==> config.mk <==
export PLATFORM = asap7
export DESIGN_NAME = user_module_wb_harness
export DESIGN_NICKNAME = d
export VERILOG_FILES = /design/src/rtl/user_harness_pkg.sv /design/src/rtl/sync_fifo.sv /design/src/rtl/user_module_wb_harness.sv
export SDC_FILE = /design/constraint.sdc
export NUM_CORES = 1
export LEC_CHECK = 0
export ABC_CLOCK_PERIOD_IN_PS = 380
export BUFFER_PORTS_ARGS = -buffer_cell BUFx2_ASAP7_75t_R
export CAP_MARGIN = 20
export CORE_AREA = 1.2 1.2 19.6 15.2
export CORNER = BC
export DETAILED_ROUTE_END_ITERATION = 12
export DIE_AREA = 0 0 20.8 16.4
export PLACE_DENSITY = 0.67
export SKIP_LAST_GASP = 1
export SYNTH_ARGS = -nofsm -noshare
export SYNTH_HDL_FRONTEND = slang
export SYNTH_SLANG_ARGS = --single-unit
==> constraint.sdc <==
# times in ps, capacitances in fF
create_clock -name wb_clk_i -period 380 [get_ports wb_clk_i]
set_clock_uncertainty 15 [all_clocks]
set_input_delay 38 -clock wb_clk_i [delete_from_list [all_inputs] [get_ports wb_clk_i]]
set_output_delay 38 -clock wb_clk_i [all_outputs]
set_load 2 [all_outputs]
==> src/rtl/user_harness_pkg.sv <==
// Shared definitions for the Wishbone test harness around user_module:
// register offsets, STATUS field positions and the pulse-generator states.
package user_harness_pkg;

  localparam logic [7:0] REG_DRIVE  = 8'h00;
  localparam logic [7:0] REG_STEP   = 8'h04;
  localparam logic [7:0] REG_FIFO   = 8'h08;
  localparam logic [7:0] REG_STATUS = 8'h0C;

  localparam int STATUS_BUSY_BIT = 4;
  localparam int STATUS_OVF_BIT  = 8;
  localparam int FIFO_VALID_BIT  = 8;

  typedef enum logic [1:0] {
    ST_IDLE = 2'd0,
    ST_HIGH = 2'd1,
    ST_LOW  = 2'd2
  } pulse_state_e;

endpackage

==> src/rtl/sync_fifo.sv <==
// Small show-ahead FIFO: rd_data always presents the oldest entry.
// A push into a full FIFO is accepted only when a pop frees a slot in the same cycle.
module sync_fifo #(
  parameter int WIDTH = 8,
  parameter int DEPTH = 8
) (
  input  logic                     clk,
  input  logic                     srst,
  input  logic                     push,
  input  logic                     pop,
  input  logic [WIDTH-1:0]         wr_data,
  output logic [WIDTH-1:0]         rd_data,
  output logic [$clog2(DEPTH):0]   count,
  output logic                     full,
  output logic                     empty
);

  localparam int AW = $clog2(DEPTH);
  localparam int CW = AW + 1;

  logic [WIDTH-1:0] mem [DEPTH];
  logic [AW-1:0]    wr_ptr_reg;
  logic [AW-1:0]    rd_ptr_reg;
  logic [CW-1:0]    count_reg;
  logic             do_push;
  logic             do_pop;

  assign empty   = (count_reg == '0);
  assign full    = (count_reg == CW'(DEPTH));
  assign do_pop  = pop & ~empty;
  assign do_push = push & (~full | do_pop);
  assign rd_data = mem[rd_ptr_reg];
  assign count   = count_reg;

  always_ff @(posedge clk) begin
    if (do_push) begin
      mem[wr_ptr_reg] <= wr_data;
    end
  end

  always_ff @(posedge clk) begin
    if (srst) begin
      wr_ptr_reg <= '0;
      rd_ptr_reg <= '0;
      count_reg  <= '0;
    end else begin
      if (do_push) begin
        wr_ptr_reg <= wr_ptr_reg + AW'(1);
      end
      if (do_pop) begin
        rd_ptr_reg <= rd_ptr_reg + AW'(1);
      end
      case ({do_push, do_pop})
        2'b10:   count_reg <= count_reg + CW'(1);
        2'b01:   count_reg <= count_reg - CW'(1);
        default: count_reg <= count_reg;
      endcase
    end
  end

endmodule

==> src/rtl/user_module_wb_harness.sv <==
// Wishbone slave that drives user_module inputs, generates clock bursts on
// mod_in[0] and captures mod_out after every pulse into a readable FIFO.
module user_module_wb_harness
  import user_harness_pkg::*;
#(
  parameter logic [31:0] BASE_ADDR   = 32'h3000_0000,
  parameter int          HALF_PERIOD = 2,
  parameter int          FIFO_DEPTH  = 8
) (
  input  logic        wb_clk_i,
  input  logic        wb_rst_i,
  input  logic        wbs_cyc_i,
  input  logic        wbs_stb_i,
  input  logic        wbs_we_i,
  input  logic [3:0]  wbs_sel_i,
  input  logic [31:0] wbs_adr_i,
  input  logic [31:0] wbs_dat_i,
  output logic        wbs_ack_o,
  output logic [31:0] wbs_dat_o,
  output logic [7:0]  mod_in,
  input  logic [7:0]  mod_out
);

  localparam int PW = (HALF_PERIOD > 1) ? $clog2(HALF_PERIOD) : 1;
  localparam int CW = $clog2(FIFO_DEPTH) + 1;

  logic         ack_reg;
  logic [31:0]  dat_reg;
  logic [7:1]   drive_reg;
  logic         overflow_reg;
  pulse_state_e state_reg, state_next;
  logic [PW-1:0] phase_reg, phase_next;
  logic [15:0]  remaining_reg, remaining_next;

  logic         hit;
  logic         req;
  logic         wr_req;
  logic         rd_req;
  logic [7:0]   offset;
  logic [15:0]  wr_lanes;
  logic         step_start;
  logic         fifo_pop;
  logic         ovf_clear;
  logic         ovf_set;
  logic         sample_push;
  logic         phase_last;
  logic         busy;
  logic [31:0]  rd_word;
  logic [31:0]  status_word;

  logic [7:0]    fifo_rd_data;
  logic [CW-1:0] fifo_count;
  logic          fifo_full;
  logic          fifo_empty;

  logic unused_bits;
  assign unused_bits = ^{wbs_dat_i[31:16], wbs_sel_i[3:2]};

  assign hit    = (wbs_adr_i[31:8] == BASE_ADDR[31:8]);
  assign req    = wbs_cyc_i & wbs_stb_i & hit & ~ack_reg;
  assign wr_req = req & wbs_we_i;
  assign rd_req = req & ~wbs_we_i;
  assign offset = wbs_adr_i[7:0];

  // Unselected byte lanes contribute zero to the written value.
  for (genvar gi = 0; gi < 2; gi++) begin : g_lane
    assign wr_lanes[gi*8 +: 8] = wbs_sel_i[gi] ? wbs_dat_i[gi*8 +: 8] : 8'h00;
  end

  assign busy       = (state_reg != ST_IDLE);
  assign step_start = wr_req & (offset == REG_STEP) & ~busy & (wr_lanes != 16'h0000);
  assign fifo_pop   = rd_req & (offset == REG_FIFO);
  assign ovf_clear  = wr_req & (offset == REG_STATUS) & wr_lanes[STATUS_OVF_BIT];
  // full implies non-empty, so a same-cycle pop always makes room
  assign ovf_set    = sample_push & fifo_full & ~fifo_pop;
  assign phase_last = (phase_reg == PW'(HALF_PERIOD - 1));

  assign mod_in    = {drive_reg, (state_reg == ST_HIGH)};
  assign wbs_ack_o = ack_reg;
  assign wbs_dat_o = dat_reg;

  always_comb begin
    state_next     = state_reg;
    phase_next     = phase_reg;
    remaining_next = remaining_reg;
    sample_push    = 1'b0;
    unique case (state_reg)
      ST_IDLE: begin
        if (step_start) begin
          state_next     = ST_HIGH;
          phase_next     = '0;
          remaining_next = wr_lanes;
        end
      end
      ST_HIGH: begin
        if (phase_last) begin
          state_next = ST_LOW;
          phase_next = '0;
        end else begin
          phase_next = phase_reg + PW'(1);
        end
      end
      ST_LOW: begin
        if (phase_last) begin
          sample_push    = 1'b1;
          phase_next     = '0;
          remaining_next = remaining_reg - 16'd1;
          state_next     = (remaining_reg == 16'd1) ? ST_IDLE : ST_HIGH;
        end else begin
          phase_next = phase_reg + PW'(1);
        end
      end
      default: begin
        state_next = ST_IDLE;
      end
    endcase
  end

  always_comb begin
    status_word                  = 32'(fifo_count);
    status_word[STATUS_BUSY_BIT] = busy;
    status_word[STATUS_OVF_BIT]  = overflow_reg;
  end

  always_comb begin
    rd_word = 32'h0;
    case (offset)
      REG_DRIVE:  rd_word = {24'h0, drive_reg, 1'b0};
      REG_STEP:   rd_word = {16'h0, remaining_reg};
      REG_FIFO: begin
        if (!fifo_empty) begin
          rd_word[7:0]           = fifo_rd_data;
          rd_word[FIFO_VALID_BIT] = 1'b1;
        end
      end
      REG_STATUS: rd_word = status_word;
      default:    rd_word = 32'h0;
    endcase
  end

  always_ff @(posedge wb_clk_i) begin
    if (wb_rst_i) begin
      ack_reg       <= 1'b0;
      dat_reg       <= 32'h0;
      drive_reg     <= '0;
      overflow_reg  <= 1'b0;
      state_reg     <= ST_IDLE;
      phase_reg     <= '0;
      remaining_reg <= 16'h0;
    end else begin
      ack_reg       <= req;
      dat_reg       <= rd_req ? rd_word : 32'h0;
      if (wr_req && (offset == REG_DRIVE) && wbs_sel_i[0]) begin
        drive_reg <= wbs_dat_i[7:1];
      end
      overflow_reg  <= (overflow_reg & ~ovf_clear) | ovf_set;
      state_reg     <= state_next;
      phase_reg     <= phase_next;
      remaining_reg <= remaining_next;
    end
  end

  sync_fifo #(
    .WIDTH (8),
    .DEPTH (FIFO_DEPTH)
  ) u_fifo (
    .clk     (wb_clk_i),
    .srst    (wb_rst_i),
    .push    (sample_push),
    .pop     (fifo_pop),
    .wr_data (mod_out),
    .rd_data (fifo_rd_data),
    .count   (fifo_count),
    .full    (fifo_full),
    .empty   (fifo_empty)
  );

endmodule

# --- Word level (Yosys, flattened, before mapping) ---
# Memories as Yosys holds them, arrays and structs flattened. A register that Yosys moved wholly into a read port is not among the register bits.
# Cells that the tools add are included.
word_totals:
  regBits: 70
  latchBits: 0
  ram_bits: 64
  rom_bits: 0
  inputBits: 81
  word_cells: 96
  n_memories: 1
mem_list:
  columns: ["memory", "words", "word_bits", "rd", "rd_ports_with_merged_regs", "write_ports", "line_no", "text"]
  rows:
  - ["u_fifo.mem", 8, 8, 1, 1, 1, "sync_fifo.sv:21", "logic [WIDTH-1:0] mem [DEPTH];"]
classes:
  n_addsub: 6
  multipliers: 0
  n_div: 0
  n_lt_le_gt_ge: 0
  n_eq_ne: 13
  shifts: 0
  muxes: 22
  n_bitwise: 27
  reduce_logical: 16
op_table:
  columns: ["op", "count"]
  rows:
  - ["one-hot mux 9 bit (4 select lines)", 1]
  - ["two-way mux 16 bit", 2]
  - ["one-hot mux 16 bit (2 select lines)", 1]
  - ["equality test 24 x 22 -> 1 bit (second input constant)", 1]
  - ["AND 1 bit", 16]
  - ["equality test 16 x 1 -> 1 bit (second input constant)", 1]
  - ["equality test 8 x 4 -> 1 bit (second input constant)", 2]
  - ["two-way mux 8 bit", 2]
  - ["nonzero test 16 bit", 1]
  - ["subtractor 16 x 1 -> 16 bit (second input constant)", 1]
  - ["two-way mux 9 bit", 1]
  - ["NOT 1 bit", 9]
  - ["equality test 8 x 3 -> 1 bit (second input constant)", 1]
  - ["zero test 8 bit", 1]
  - ["one-hot mux 4 bit (2 select lines)", 1]
  - ["nonzero test 2 bit", 4]
  - ["two-way mux 1 bit", 7]
  - ["adder 3 x 1 -> 3 bit (second input constant)", 2]
  - ["two-way mux 2 bit", 3]
  - ["two-way mux 3 bit", 2]
  - ["one-hot mux 2 bit (3 select lines)", 1]
  - ["AND reduction 3 bit", 2]
  - ["adder 4 x 1 -> 4 bit (second input constant)", 1]
  - ["equality test 2 x 1 -> 1 bit (second input constant)", 2]
  - ["other kinds (14)", 19]

# --- Logic depth before layout (Yosys ltp) ---
# Gate-level depths: netlist (run 1).
logic_depth:
  word_depth: 10
  depth_mapped: 11
  depth_no_buf: 11

# --- Modules after synthesis ---
# A second synthesis (run 1) with hierarchy kept.
hier_totals:
  hier_cells: 793
  hier_area_um2: 94.580
by_module_without_submodules:
  columns: ["mod", "instances", "cells_per_inst", "area_each_um2", "seq_area_each_um2"]
  rows:
  - ["sync_fifo", 1, 452, 54.704, 22.453]
  - ["user_module_wb_harness", 1, 341, 39.876, 12.830]

# --- Worst setup path after synthesis (run 1) ---
# Ideal clock, no wire load.
synth_timing:
  path_kind: "register -> register"
  start: "register ack_reg, in the netlist wbs_ack_o"
  end: "register u_fifo.count_reg[2], in the netlist u_fifo.count[2]"
  setup_time_ps: 15.1
  t_arrival_ps: 251.4
  required_ps: 349.9
  path_slack_ps: 98.5
  path_stages_with_launch: 12
  path_buffers: 0
  path_cell_list: "DFFHQNx1 INVx1 OR4x2 OR4x1 OR3x1 OR5x1 INVx1 FAx1 OR3x1 AO21x1 NAND2x1 AO21x1"
synth_between:
  elab_chain_len: 9
  elab_cells_between_ends: 11
  classes_between: "eq/ne (2); mux (1); bitwise (7); reduce/logical (1)"
synth_lines:
  columns: ["item", "line_no", "text"]
  rows:
  - ["start, declared", "user_module_wb_harness.sv:27", "logic ack_reg;"]
  - ["start signal, assigned", "user_module_wb_harness.sv:151", "ack_reg <= req;"]
  - ["NOT 1 bit (*)", "user_module_wb_harness.sv:60", "assign req = wbs_cyc_i & wbs_stb_i & hit & ~ack_reg;"]
  - ["AND 1 bit (*)", "user_module_wb_harness.sv:60", null]
  - ["AND 1 bit (*)", "user_module_wb_harness.sv:62", "assign rd_req = req & ~wbs_we_i;"]
  - ["AND 1 bit (*)", "user_module_wb_harness.sv:72", "assign fifo_pop = rd_req & (offset == REG_FIFO);"]
  - ["AND 1 bit (*)", "sync_fifo.sv:30", "assign do_pop = pop & ~empty;"]
  - ["OR 1 bit", "sync_fifo.sv:31", "assign do_push = push & (~full | do_pop);"]
  - ["AND 1 bit", "sync_fifo.sv:31", null]
  - ["equality test 2 x 1 -> 1 bit / equality test 2 bit (equally long branches)", "sync_fifo.sv:53", "case ({do_push, do_pop})"]
  - ["one-hot mux 4 bit (2 select lines) / nonzero test 2 bit (equally long branches)", null, null]
  - ["end signal, assigned", "sync_fifo.sv:54", "2'b10: count_reg <= count_reg + CW'(1);"]
  - ["end signal, assigned", "sync_fifo.sv:55", "2'b01: count_reg <= count_reg - CW'(1);"]
  - ["end signal, assigned", "sync_fifo.sv:56", "default: count_reg <= count_reg;"]
  - ["end, declared", "sync_fifo.sv:24", "logic [CW-1:0] count_reg;"]
# Every way passes the cells marked *; elsewhere a longest branch is shown, timed or not.
# A chain may end at the register's enable or synchronous reset.

# --- Final worst setup path (run 1) ---
layout_timing:
  start: "register state_reg[0]"
  end: "memory u_fifo.mem[3][6]"
layout_between:
  elab_chain_len: 5
layout_lines:
  columns: ["item", "line_no", "text"]
  rows:
  - ["start, declared", "user_module_wb_harness.sv:31", "pulse_state_e state_reg, state_next;"]
  - ["start signal, assigned", "user_module_wb_harness.sv:157", "state_reg <= state_next;"]
  - ["equality test 2 bit", "user_module_wb_harness.sv:87", "unique case (state_reg)"]
  - ["two-way mux 1 bit", "user_module_wb_harness.sv:87", null]
  - ["AND 1 bit", "sync_fifo.sv:31", null]
  - ["two-way mux 1 bit", "sync_fifo.sv:36", "if (do_push) begin"]
  - ["two-way mux 1 bit (not written as such)", "sync_fifo.sv:37", "mem[wr_ptr_reg] <= wr_data;"]
  - ["end, declared", "sync_fifo.sv:21", null]
# No other way between the ends.

==> results of run 1 <==
per-stage QoR:
stage               cells  hold slack, ps
floorplan             852            24.7
global placement      974            27.7
detailed placement    974            28.4
CTS                  1036            1.04
global route         1036           0.658
finish               1036            2.82
per-layer routing:
metal  GRT usage, %  up-vias  wire length, µm
M5             2.67        0               93
M3             13.8      547              961
M6                0        0                0
M2             19.8     4133              960
M1                -     3031                -
M4             2.12       96              219
M7                0        -                0
final cells by class:
type / count / area share (%)
clock buffers: 23 / 4.85
clock inverters: 8 / 0.866
inverters: 115 / 4.47
multi-input cells: 528 / 47.2
flip-flops and latches: 121 / 31.3
well taps: 102 / 2.64
tie cells: 16 / 0.620
repair buffers: 123 / 8.06
cells by family after synthesis:
family | synth area share, %
compound gates | 22.5
xor+xnor | 0.641
fa+ha+maj | 0.204
buf+inv | 11.4
flops | 35.3
other cells | 0.0437
simple gates | 30.0
worst reg2reg max path: cells and delay by family (launching register included):
family	cells	stage delay [ps]
AND/OR/NAND/NOR	3	117
buffers and inverters	3	86
AO/OA/AOI/OAI	2	52
flip-flops	1	36
cells in the final DEF, fill, tap and decap left out, drive strengths merged, types with 6 or more instances in the layout:
cell / instances
OR5: 6
AO32: 14
AO31: 7
AOI21: 7
BUF: 146
OR2: 19
AND2: 24
AO21: 21
TIELO: 16
OR4: 27
INV: 122
NOR2: 30
NAND2: 67
AND3: 25
DFFHQN: 121
AND5: 8
OR3: 105
AND4: 11
OA211: 46
OA21: 88
synth_stat cells (3+ instances only):
| cell type | count | share of area (%) |
|---|---|---|
| DFFHQNx1_ASAP7_75t_R | 121 | 35 |
| INVx1_ASAP7_75t_R | 114 | 5.0 |
| OR3x1_ASAP7_75t_R | 104 | 9.1 |
| OA21x2_ASAP7_75t_R | 88 | 9.0 |
| NAND2x1_ASAP7_75t_R | 67 | 5.9 |
| BUFx2_ASAP7_75t_R | 60 | 4.4 |
| OA211x2_ASAP7_75t_R | 46 | 5.4 |
| NOR2x1_ASAP7_75t_R | 26 | 2.3 |
| AND3x1_ASAP7_75t_R | 25 | 2.2 |
| AND2x2_ASAP7_75t_R | 24 | 2.1 |
| OR4x1_ASAP7_75t_R | 24 | 2.4 |
| AO21x1_ASAP7_75t_R | 21 | 1.8 |
| OR2x2_ASAP7_75t_R | 18 | 1.6 |
| AO32x1_ASAP7_75t_R | 14 | 1.6 |
| AND4x1_ASAP7_75t_R | 11 | 1.1 |
| AND5x1_ASAP7_75t_R | 8 | 0.93 |
| AO31x2_ASAP7_75t_R | 7 | 1.6 |
| AOI21x1_ASAP7_75t_R | 7 | 0.82 |
| BUFx6f_ASAP7_75t_R | 6 | 0.87 |
| OR5x1_ASAP7_75t_R | 6 | 0.70 |
| AO221x1_ASAP7_75t_R | 5 | 0.73 |
| OAI21x1_ASAP7_75t_R | 5 | 0.58 |
| NOR2x2_ASAP7_75t_R | 4 | 0.58 |
| BUFx8_ASAP7_75t_R | 3 | 0.52 |
| OR4x2_ASAP7_75t_R | 3 | 0.35 |
final timing paths:
check,endpoint,slack [ps],cells past startpoint
setup / recovery,u_fifo.mem[3][6]$_DFFE_PP_,69,8
hold / removal,remaining_reg[7]$_SDFFE_PP0P_,3,4
setup reg to reg,u_fifo.mem[3][6]$_DFFE_PP_,69,8
hold reg to reg,wbs_dat_o[10]$_SDFF_PP0_,27,1
power breakdown:
| part | internal, µW | switching (µW) |
|---|---|---|
| combinational | 121 | 93.5 |
| clock | 427 | 230 |
| sequential | 523 | 23.5 |
repair_timing:
action	4_1_cts	5_1_grt
endpoints found under the hold margin	73	0
hold buffers	31	0
setup buffers	0	0
==> insert_results.sql, run 1 <==
INSERT INTO impl_metrics (metric_group, metric, value, unit) VALUES
('outcome', 'outcome', 'complete, no violations', ''),
('yosys', 'synthArstFlopShare', '0', '%'),
('yosys', 'share_of_synthesized_area_occupied_by_flip_flops_and_latches', '35.3', '%'),
('power', 'worst_ir_drop_vdd', '4.34', 'mV'),
('placed_design', 'globalplace.congestion', '0.561', ''),
('global_route', 'largest_net_degree_at_the_start_of_global_routing', '37', ''),
('finish', 'design_area', '113', 'µm²'),
('placed_design', 'postPlaceCellArea', '104', 'µm²'),
('cts', 'maximum_buffer_depth_of_the_clock_tree', '2', ''),
('finish', 'area_growth', '12.8', '%'),
('cts', 'cts-resized-gates', '0', ''),
('finish', 'ff_latch_area', '35.3', 'µm²'),
('yosys', 'yosysUniqueCellTypes', '40', ''),
('sta', 'fin_crit_sh', '81.8', '%'),
('detailed_routing', 'drc_errors', '0', ''),
('floorplan', 'design.die.area', '341', 'µm²'),
('worst_setup_path', 'startpoint', 'state_reg[0]$_SDFFE_PP0P_', ''),
('global_route', 'grt_pass1_vias', '6900', ''),
('sta', 'setup_repair_after_global_routing_missed_its_margin', 'no', ''),
('yosys', 'synth_seq_cells', '121', ''),
('detailed_routing', 'drt_iter0_markers', '194', ''),
('floorplan', 'placement_rows', '51', ''),
('worst_setup_path', 'cp-start-kind', 'flip-flop', ''),
('worst_setup_path', 'required', '422', 'ps'),
('cts', 'cts_tree', 'done', ''),
('floorplan', 'start_util', '39.7', '%'),
('worst_hold_path', 'timing.hold.worst.start', 'wbs_sel_i[0]', ''),
('cts', 'cts_buffers', '17', ''),
('floorplan', 'die_height', '16.4', 'µm'),
('placed_design', 'portBuffers', '87', ''),
('finish', 'filler_cell_count', '1305', ''),
('cts', 'number_of_sinks_on_the_clock_net', '121', ''),
('power', 'p_leak', '0.0711', 'µW'),
('cts', 'ctsHtreeMaxLevel', '4', ''),
('sta', 'layout_min_cycle_time', '311', 'ps'),
('sta', 'worst_slew_pin_slew', '119', 'ps'),
('floorplan', 'ios', '122', ''),
('sta', 'fmax', '3.22', 'GHz'),
('power', 'power_density', '12600', 'nW/µm²'),
('job', 'max_cap_violation_count', '0', ''),
('detailed_routing', 'detail_route.first_pass.iterations', '4', ''),
('worst_setup_path', 'cpLargestDelayFamily', 'simple AND/OR/NAND/NOR gates', ''),
('worst_setup_path', 'crit_slowest_cell', 'OR3x1_ASAP7_75t_R', ''),
('sta', 'setup-violations-final', '0', ''),
('yosys', 'synthesis.yosys.warnings', '1', ''),
('worst_setup_path', 'critPathKind', 'flip-flop to flip-flop', ''),
('detailed_routing', 'detail-route-antenna-nets', '0', ''),
('sta', 'setup_ws', '69.3', 'ps'),
('worst_setup_path', 'crit_path_max_incr_delay', '51', 'ps'),
('power', 'design_power_total', '1420', 'µW'),
('worst_setup_path', 'timing.critical_path.cells', 'BUFx3 -> INVx1 -> OR3x1 -> OR4x1 -> OA21x2 -> BUFx3 -> OR3x1 -> OA21x2', ''),
('worst_hold_path', 'hp-class', 'primary input to flip-flop', ''),
('cts', 'cts_root_buf', 'BUFx4_ASAP7_75t_R', ''),
('sta', 'final_max_slew_viol_count', '0', ''),
('worst_setup_path', 'crit_fanout', '24', ''),
('worst_setup_path', 'path_buf_inv', '3', ''),
('floorplan', 'fp.coreArea', '252', 'µm²'),
('yosys', 'yosys_most_used_dff', 'DFFHQNx1_ASAP7_75t_R', ''),
('cts', 'clk_pin_slew_worst_paths', '12', 'ps'),
('cts', 'clock_latency', '62', 'ps'),
('yosys', 'synthesis.instances', '837', ''),
('global_route', 'grt_pass1_wl', '3430', 'µm'),
('placed_design', 'hpwl', '1580', 'µm'),
('floorplan', 'die_width', '20.8', 'µm'),
('finish', 'drive_gt1_share', '37.8', '%'),
('detailed_routing', 'route.detailed.vias_per_inst', '7.54', ''),
('yosys', 'mean_instance_size_in_the_synthesized_netlist', '0.120', 'µm²'),
('finish', 'antenna_cells', '0', ''),
('finish', 'largest_register_ff_count', '64', ''),
('worst_setup_path', 'rr_startpoint', 'state_reg[0]$_SDFFE_PP0P_', ''),
('detailed_routing', 'avgRoutedWirePerCell', '2.16', 'µm');
Power figures use the tool's default switching activity.
==> inputs of run 2 (changes only) <==
Settings changed: ABC_CLOCK_PERIOD_IN_PS 380 to 290.
Clock period 380 ps to 290 ps, I/O delays scaled along.
==> run 2 against run 1 <==
Final cell count rose by 4.2%. Worst hold slack got worse by 1.1 ps. Clock-buffer cell count did not move. Flip-flop and latch count did not move. Register-to-register slack got worse by 59 ps. Global-route usage rose by 0.37 points. Sequential power rose by 31%. First-iteration DRC count did not move. Combinational power rose by 36%. Setup slack got worse by 59 ps. Clock power rose by 22%. Core utilization rose by 1.2 points. Largest power group unchanged.
==> insert_results.sql, run 2 (synthesis results as in run 1) <==
INSERT INTO impl_metrics (metric_group, metric, value, unit) VALUES
('finish', 'drive_gt1_share', '40.6', '%'),
('worst_setup_path', 'rr_startpoint', 'wbs_ack_o$_SDFF_PP0_', ''),
('cts', 'clk_pin_slew_worst_paths', '12', 'ps'),
('power', 'comb_power_share', '16.2', '%'),
('placed_design', 'portBuffers', '87', ''),
('power', 'p_leak', '0.0747', 'µW'),
('cts', 'cts_root_buf', 'BUFx4_ASAP7_75t_R', ''),
('worst_setup_path', 'timing.critical_path.to_type', 'flip-flop', ''),
('floorplan', 'fp.coreArea', '252', 'µm²'),
('detailed_routing', 'wl_m2', '970', 'µm'),
('outcome', 'outcome', 'complete, no violations', ''),
('worst_setup_path', 'reg2reg_slack', '10', 'ps'),
('worst_hold_path', 'hold-path-endpoint', 'u_fifo.mem[4][4]$_DFFE_PP_', ''),
('floorplan', 'ios', '122', ''),
('sta', 'worst_hold_margin', '1.68', 'ps'),
('sta', 'setup_repair_after_global_routing_missed_its_margin', 'no', ''),
('floorplan', 'start_util', '39.7', '%'),
('finish', 'area_growth', '15.9', '%'),
('cts', 'maximum_buffer_depth_of_the_clock_tree', '2', ''),
('global_route', 'groute.usage.overall', '8.22', '%'),
('power', 'share_seq_of_total_power', '39.5', '%'),
('floorplan', 'placement_rows', '51', ''),
('power', 'p_int', '1350', 'µW'),
('power', 'worst_ir_drop_vdd', '4.06', 'mV'),
('finish', 'final_cell_count_no_fill', '1079', ''),
('power', 'swShare', '25.4', '%'),
('finish', 'mostFrequentLayoutCell', 'BUFx2_ASAP7_75t_R', ''),
('detailed_routing', 'm3_routed_wirelength', '992', 'µm'),
('worst_hold_path', 'min_delay_path_depth', '4', ''),
('power', 'power_density', '15600', 'nW/µm²'),
('cts', 'ctsHtreeMaxLevel', '4', ''),
('detailed_routing', 'route.detailed.vias_per_inst', '7.31', ''),
('cts', 'number_of_sinks_on_the_clock_net', '121', ''),
('placed_design', 'place_ws', '6.35', 'ps'),
('cts', 'cts_tree', 'done', ''),
('global_route', 'grt_pass1_vias', '7151', ''),
('sta', 'fin_setup_tns', '0', 'ps'),
('sta', 'setup-violations-final', '0', ''),
('cts', 'cts_buffers', '17', ''),
('sta', 'hold_viol_final', '0', ''),
('global_route', 'globalRouteOverflowTotal', '0', ''),
('worst_setup_path', 'required', '332', 'ps'),
('finish', 'design.final.nets', '1046', ''),
('global_route', 'largest_net_degree_at_the_start_of_global_routing', '33', ''),
('worst_setup_path', 'cp-start-kind', 'flip-flop', ''),
('job', 'max_cap_violation_count', '0', ''),
('sta', 'setup_ws', '10.4', 'ps'),
('worst_setup_path', 'crit_slowest_cell', 'DFFHQNx1_ASAP7_75t_R', ''),
('worst_setup_path', 'r2r-end', 'u_fifo.count[2]$_SDFFE_PP0P_', ''),
('sta', 'fmax', '3.58', 'GHz'),
('finish', 'final_cell_mix', '142 x BUFx2_ASAP7_75t_R, 120 x DFFHQNx1_ASAP7_75t_R, 113 x INVx1_ASAP7_75t_R, 104 x OR3x1_ASAP7_75t_R, 88 x OA21x2_ASAP7_75t_R', ''),
('placed_design', 'globalplace.congestion', '0.568', ''),
('finish', 'antenna_cells', '0', ''),
('worst_setup_path', 'timing.critical_path.cells', 'INVx1 -> OR4x2 -> OR4x1 -> OR3x1 -> OR5x1 -> INVx2 -> FAx1 -> OR3x1 -> AO21x1 -> AND4x1 -> AO21x1', ''),
('worst_setup_path', 'critPathKind', 'flip-flop to flip-flop', ''),
('worst_setup_path', 'ff2ff_path_depth', '11', ''),
('worst_hold_path', 'timing.hold.worst.start', 'mod_out[4]', ''),
('detailed_routing', 'routed_wirelength', '2310', 'µm'),
('detailed_routing', 'detail_route.first_pass.iterations', '4', ''),
('power', 'power.clock.fraction', '44.3', '%'),
('floorplan', 'design.die.area', '341', 'µm²'),
('detailed_routing', 'drt_iter0_markers', '194', ''),
('worst_setup_path', 'startpoint', 'wbs_ack_o$_SDFF_PP0_', ''),
('floorplan', 'die_width', '20.8', 'µm'),
('sta', 'fin_crit_sh', '96.4', '%'),
('sta', 'layout_min_cycle_time', '280', 'ps'),
('power', 'netSwitchingPower', '460', 'µW'),
('detailed_routing', 'via_count', '7883', ''),
('placed_design', 'hpwl', '1670', 'µm'),
('worst_setup_path', 'crit_path_max_incr_delay', '43', 'ps'),
('sta', 'worst_slew_pin_slew', '119', 'ps'),
('detailed_routing', 'routed_length_on_m4', '251', 'µm'),
('cts', 'clock_latency', '62', 'ps'),
('sta', 'final_max_slew_viol_count', '0', ''),
('worst_hold_path', 'hp-class', 'primary input to flip-flop', ''),
('detailed_routing', 'detail-route-antenna-nets', '0', ''),
('finish', 'largest_register_ff_count', '64', ''),
('sta', 'relSlewSlack', '62.8', '%'),
('detailed_routing', 'avgRoutedWirePerCell', '2.14', 'µm'),
('floorplan', 'die_height', '16.4', 'µm'),
('placed_design', 'post-place-cells', '992', ''),
('worst_setup_path', 'crit_fanout', '3', ''),
('global_route', 'grt_pass1_wl', '3590', 'µm'),
('detailed_routing', 'drc_errors', '0', ''),
('power', 'design_power_total', '1810', 'µW'),
('worst_setup_path', 'timing.critical_path.arrival', '322', 'ps');
## run 2: cell types whose count changed in the layout (fill, tap and decap cells not counted)
cell / change
BUFx2_ASAP7_75t_R: +24
BUFx3_ASAP7_75t_R: +15
BUFx6f_ASAP7_75t_R: +3
BUFx24_ASAP7_75t_R: -2
BUFx12_ASAP7_75t_R: +1
BUFx4f_ASAP7_75t_R: +1
INVx1_ASAP7_75t_R: -1
INVx2_ASAP7_75t_R: +1
INVx3_ASAP7_75t_R: +1
INVx5_ASAP7_75t_R: -1
INVx6_ASAP7_75t_R: +1
## run 2: worst max-delay path: cells and delay by family, from the launching register on
family | cells | cell delay [ps]
buffers and inverters | 2 | 19
flip-flops | 1 | 43
AO/OA/AOI/OAI | 2 | 35
AND/OR/NAND/NOR | 6 | 147
adder cells (fa/ha/maj) | 1 | 16
## run 2: area by class of cell
type	instances	area [µm²]
clock inverter	9	1.06
sequential	121	35.3
timing repair buffer	165	12.6
fill	1244	136
multi-input combinational	528	53.3
clock buffer	23	4.94
tie	16	0.700
inverter	115	5.06
tap	102	2.97
## run 2: how the worst max path moves through the flow
| stage | slack (ps) | end | cells after the start |
|---|---|---|---|
| after floorplan | 8 | u_fifo.count[2]$_SDFFE_PP0P_ | 11 |
| after global placement | 7 | u_fifo.count[2]$_SDFFE_PP0P_ | 11 |
| after detailed placement | 6 | u_fifo.count[2]$_SDFFE_PP0P_ | 11 |
| after CTS | 6 | u_fifo.count[2]$_SDFFE_PP0P_ | 11 |
| after global routing | 2 | u_fifo.count[2]$_SDFFE_PP0P_ | 11 |
| final | 10 | u_fifo.count[2]$_SDFFE_PP0P_ | 11 |
## run 2: per-stage QoR
step / utilization (%) / cell area [µm²]
6_report: 46.0 / 116
5_1_grt: 46.0 / 116
4_1_cts: 45.9 / 116
3_5_place_dp: 42.0 / 106
3_3_place_gp: 42.0 / 106
2_1_floorplan: - / 101
## run 2: timing repair
action	4_1_cts	5_1_grt
resized for setup	0	1
hold buffers	54	1
setup buffers	0	0
setup endpoints to repair	0	1
hold endpoints to repair	97	1
## run 2: routing by layer
layer	vias up	GRT usage, %	part of all wire, %
M1	3116	-	-
M2	4142	20.6	42
M3	533	14.3	43
M4	92	2.43	11
M5	0	2.96	4.3
M6	0	0	0
M7	-	0	0
## run 2: power by group through the flow
stage	clock, µW	sequential, µW	combinational (µW)
2_1_floorplan	0	731	239
3_3_place_gp	0	734	274
6_report	804	716	293
3_5_place_dp	0	734	276
5_1_grt	827	718	306
4_1_cts	807	716	291
==> inputs of run 3 (changes only) <==
Settings changed: BUFFER_PORTS_ARGS -buffer_cell BUFx2_ASAP7_75t_R to -buffer_cell BUFx4_ASAP7_75t_R, TNS_END_PERCENT set to 100.
==> run 3 against run 2 <==
Critical path depth did not move. Flip-flop and latch count stayed put. Routed wire length is 2.7% lower. Total power is 2.5% lower.
==> insert_results.sql, run 3 (synthesis results as in run 1) <==
INSERT INTO impl_metrics (metric_group, metric, value, unit) VALUES
('global_route', 'groute.usage.overall', '7.98', '%'),
('sta', 'worst_slew_pin_slew', '121', 'ps'),
('sta', 'setup_repair_after_global_routing_missed_its_margin', 'no', ''),
('worst_setup_path', 'critPathKind', 'flip-flop to flip-flop', ''),
('global_route', 'grt_pass1_wl', '3510', 'µm'),
('detailed_routing', 'avgRoutedWirePerCell', '2.11', 'µm'),
('sta', 'fmax', '3.59', 'GHz'),
('sta', 'relSlewSlack', '62.3', '%'),
('cts', 'maximum_buffer_depth_of_the_clock_tree', '2', ''),
('placed_design', 'globalplace.congestion', '0.555', ''),
('finish', 'largest_register_ff_count', '64', ''),
('worst_setup_path', 'timing.critical_path.to_type', 'flip-flop', ''),
('finish', 'filler_cell_count', '1287', ''),
('worst_setup_path', 'cp-start-kind', 'flip-flop', ''),
('outcome', 'outcome', 'complete, no violations', ''),
('worst_setup_path', 'required', '334', 'ps'),
('sta', 'worst_hold_margin', '2.62', 'ps'),
('global_route', 'grt_pass1_vias', '6978', ''),
('power', 'netSwitchingPower', '454', 'µW'),
('sta', 'fin_setup_tns', '0', 'ps'),
('detailed_routing', 'route.detailed.vias_per_inst', '7.35', ''),
('floorplan', 'die_width', '20.8', 'µm'),
('power', 'swShare', '25.7', '%'),
('finish', 'area_growth', '16.6', '%'),
('worst_setup_path', 'startpoint', 'wbs_ack_o$_SDFF_PP0_', ''),
('sta', 'final_max_slew_viol_count', '0', ''),
('finish', 'final_cell_mix', '120 x DFFHQNx1_ASAP7_75t_R, 114 x INVx1_ASAP7_75t_R, 104 x OR3x1_ASAP7_75t_R, 88 x OA21x2_ASAP7_75t_R, 88 x BUFx4_ASAP7_75t_R', ''),
('power', 'p_int', '1310', 'µW'),
('cts', 'cts_root_buf', 'BUFx4_ASAP7_75t_R', ''),
('global_route', 'largest_net_degree_at_the_start_of_global_routing', '65', ''),
('placed_design', 'portBuffers', '87', ''),
('sta', 'setup-violations-final', '0', ''),
('power', 'power.clock.fraction', '42.3', '%'),
('worst_setup_path', 'rr_startpoint', 'wbs_ack_o$_SDFF_PP0_', ''),
('placed_design', 'place_ws', '2.45', 'ps'),
('sta', 'layout_min_cycle_time', '279', 'ps'),
('detailed_routing', 'detail_route.first_pass.iterations', '4', ''),
('power', 'comb_power_share', '17.2', '%'),
('cts', 'cts_hold_buffers', '41', ''),
('floorplan', 'die_height', '16.4', 'µm'),
('global_route', 'globalRouteOverflowTotal', '0', ''),
('finish', 'mostFrequentLayoutCell', 'DFFHQNx1_ASAP7_75t_R', ''),
('cts', 'postCtsSetupBuffers', '0', ''),
('detailed_routing', 'drc_errors', '0', ''),
('job', 'max_cap_violation_count', '0', ''),
('worst_hold_path', 'hp-class', 'primary input to flip-flop', ''),
('cts', 'number_of_sinks_on_the_clock_net', '121', ''),
('cts', 'clk_pin_slew_worst_paths', '12', 'ps'),
('placed_design', 'hpwl', '1620', 'µm'),
('floorplan', 'start_util', '39.7', '%'),
('power', 'power_density', '15200', 'nW/µm²'),
('worst_setup_path', 'crit_fanout', '2', ''),
('detailed_routing', 'drt_iter0_markers', '180', ''),
('finish', 'antenna_cells', '0', ''),
('cts', 'cts-resized-gates', '0', ''),
('floorplan', 'design.die.area', '341', 'µm²'),
('finish', 'drive_gt1_share', '39.6', '%'),
('floorplan', 'fp.coreArea', '252', 'µm²'),
('cts', 'cts_tree', 'done', ''),
('power', 'worst_ir_drop_vdd', '5.43', 'mV'),
('sta', 'hold_viol_final', '0', ''),
('cts', 'cts_buffers', '17', ''),
('detailed_routing', 'via_count', '7823', ''),
('worst_setup_path', 'timing.critical_path.arrival', '322', 'ps'),
('cts', 'ctsHtreeMaxLevel', '4', ''),
('power', 'share_seq_of_total_power', '40.5', '%'),
('floorplan', 'ios', '122', ''),
('cts', 'clock_latency', '62', 'ps'),
('sta', 'fin_crit_sh', '96.1', '%'),
('sta', 'setup_ws', '11.3', 'ps'),
('detailed_routing', 'detail-route-antenna-nets', '0', ''),
('power', 'p_leak', '0.0759', 'µW'),
('finish', 'design.final.nets', '1031', ''),
('floorplan', 'placement_rows', '51', ''),
('worst_hold_path', 'timing.hold.worst.start', 'mod_out[1]', ''),
('detailed_routing', 'routed_wirelength', '2250', 'µm');
-- run 3: worst paths after layout --
check / end / slack [ps] / depth (start not counted)
max: u_fifo.count[2]$_SDFFE_PP0P_ / 11 / 11
min: u_fifo.mem[5][1]$_DFFE_PP_ / 3 / 4
max reg2reg: u_fifo.count[2]$_SDFFE_PP0P_ / 11 / 11
min reg2reg: wbs_dat_o[10]$_SDFF_PP0_ / 26 / 1
-- run 3: layout make-up --
cell class	instances	area, µm²	share of cell area, %
Multi-Input combinational cell	528	53.3	45.7
Sequential cell	121	35.3	30.3
Timing Repair Buffer	150	13.9	11.9
Inverter	115	5.04	4.33
Clock buffer	21	4.39	3.76
Tap cell	102	2.97	2.55
Clock inverter	11	1.01	0.863
Tie cell	16	0.700	0.600
-- run 3: layer usage --
metal  global-route usage (%)  vias to the layer above  routed length (µm)
M1                          -                     3086                   -
M2                       20.7                     4157                 981
M3                       13.8                      494                 959
M4                       1.77                       86                 211
M5                       2.89                        0                  97
M6                          0                        0                   0
M7                          0                        -                   0
-- run 3: critical path: stages (launching register included) --
cell	delay [ps]
DFFHQNx1_ASAP7_75t_R	39
INVx1_ASAP7_75t_R	9
OR4x2_ASAP7_75t_R	28
OR4x1_ASAP7_75t_R	29
OR3x1_ASAP7_75t_R	22
OR5x1_ASAP7_75t_R	33
INVx1_ASAP7_75t_R	10
FAx1_ASAP7_75t_R	17
OR3x1_ASAP7_75t_R	24
AO21x1_ASAP7_75t_R	19
AND4x1_ASAP7_75t_R	14
AO21x1_ASAP7_75t_R	15
-- run 3: stage by stage --
step                      cell area, µm²  utilization, %  power (µW)  cells
after CTS                            117            46.3        1770   1064
after detailed placement             108            42.9        1020    991
after global placement               108            42.9        1020    991
after floorplan                      101               -         970    852
final                                117            46.3        1770   1064
after global routing                 117            46.3        1810   1064
-- run 3: power groups by stage --
| stage | registers [µW] | clock network [µW] | logic [µW] |
|---|---|---|---|
| 6_report | 715 | 748 | 304 |
| 3_5_place_dp | 733 | 0 | 289 |
| 3_3_place_gp | 733 | 0 | 288 |
| 2_1_floorplan | 731 | 0 | 239 |
| 4_1_cts | 715 | 752 | 302 |
| 5_1_grt | 718 | 772 | 317 |
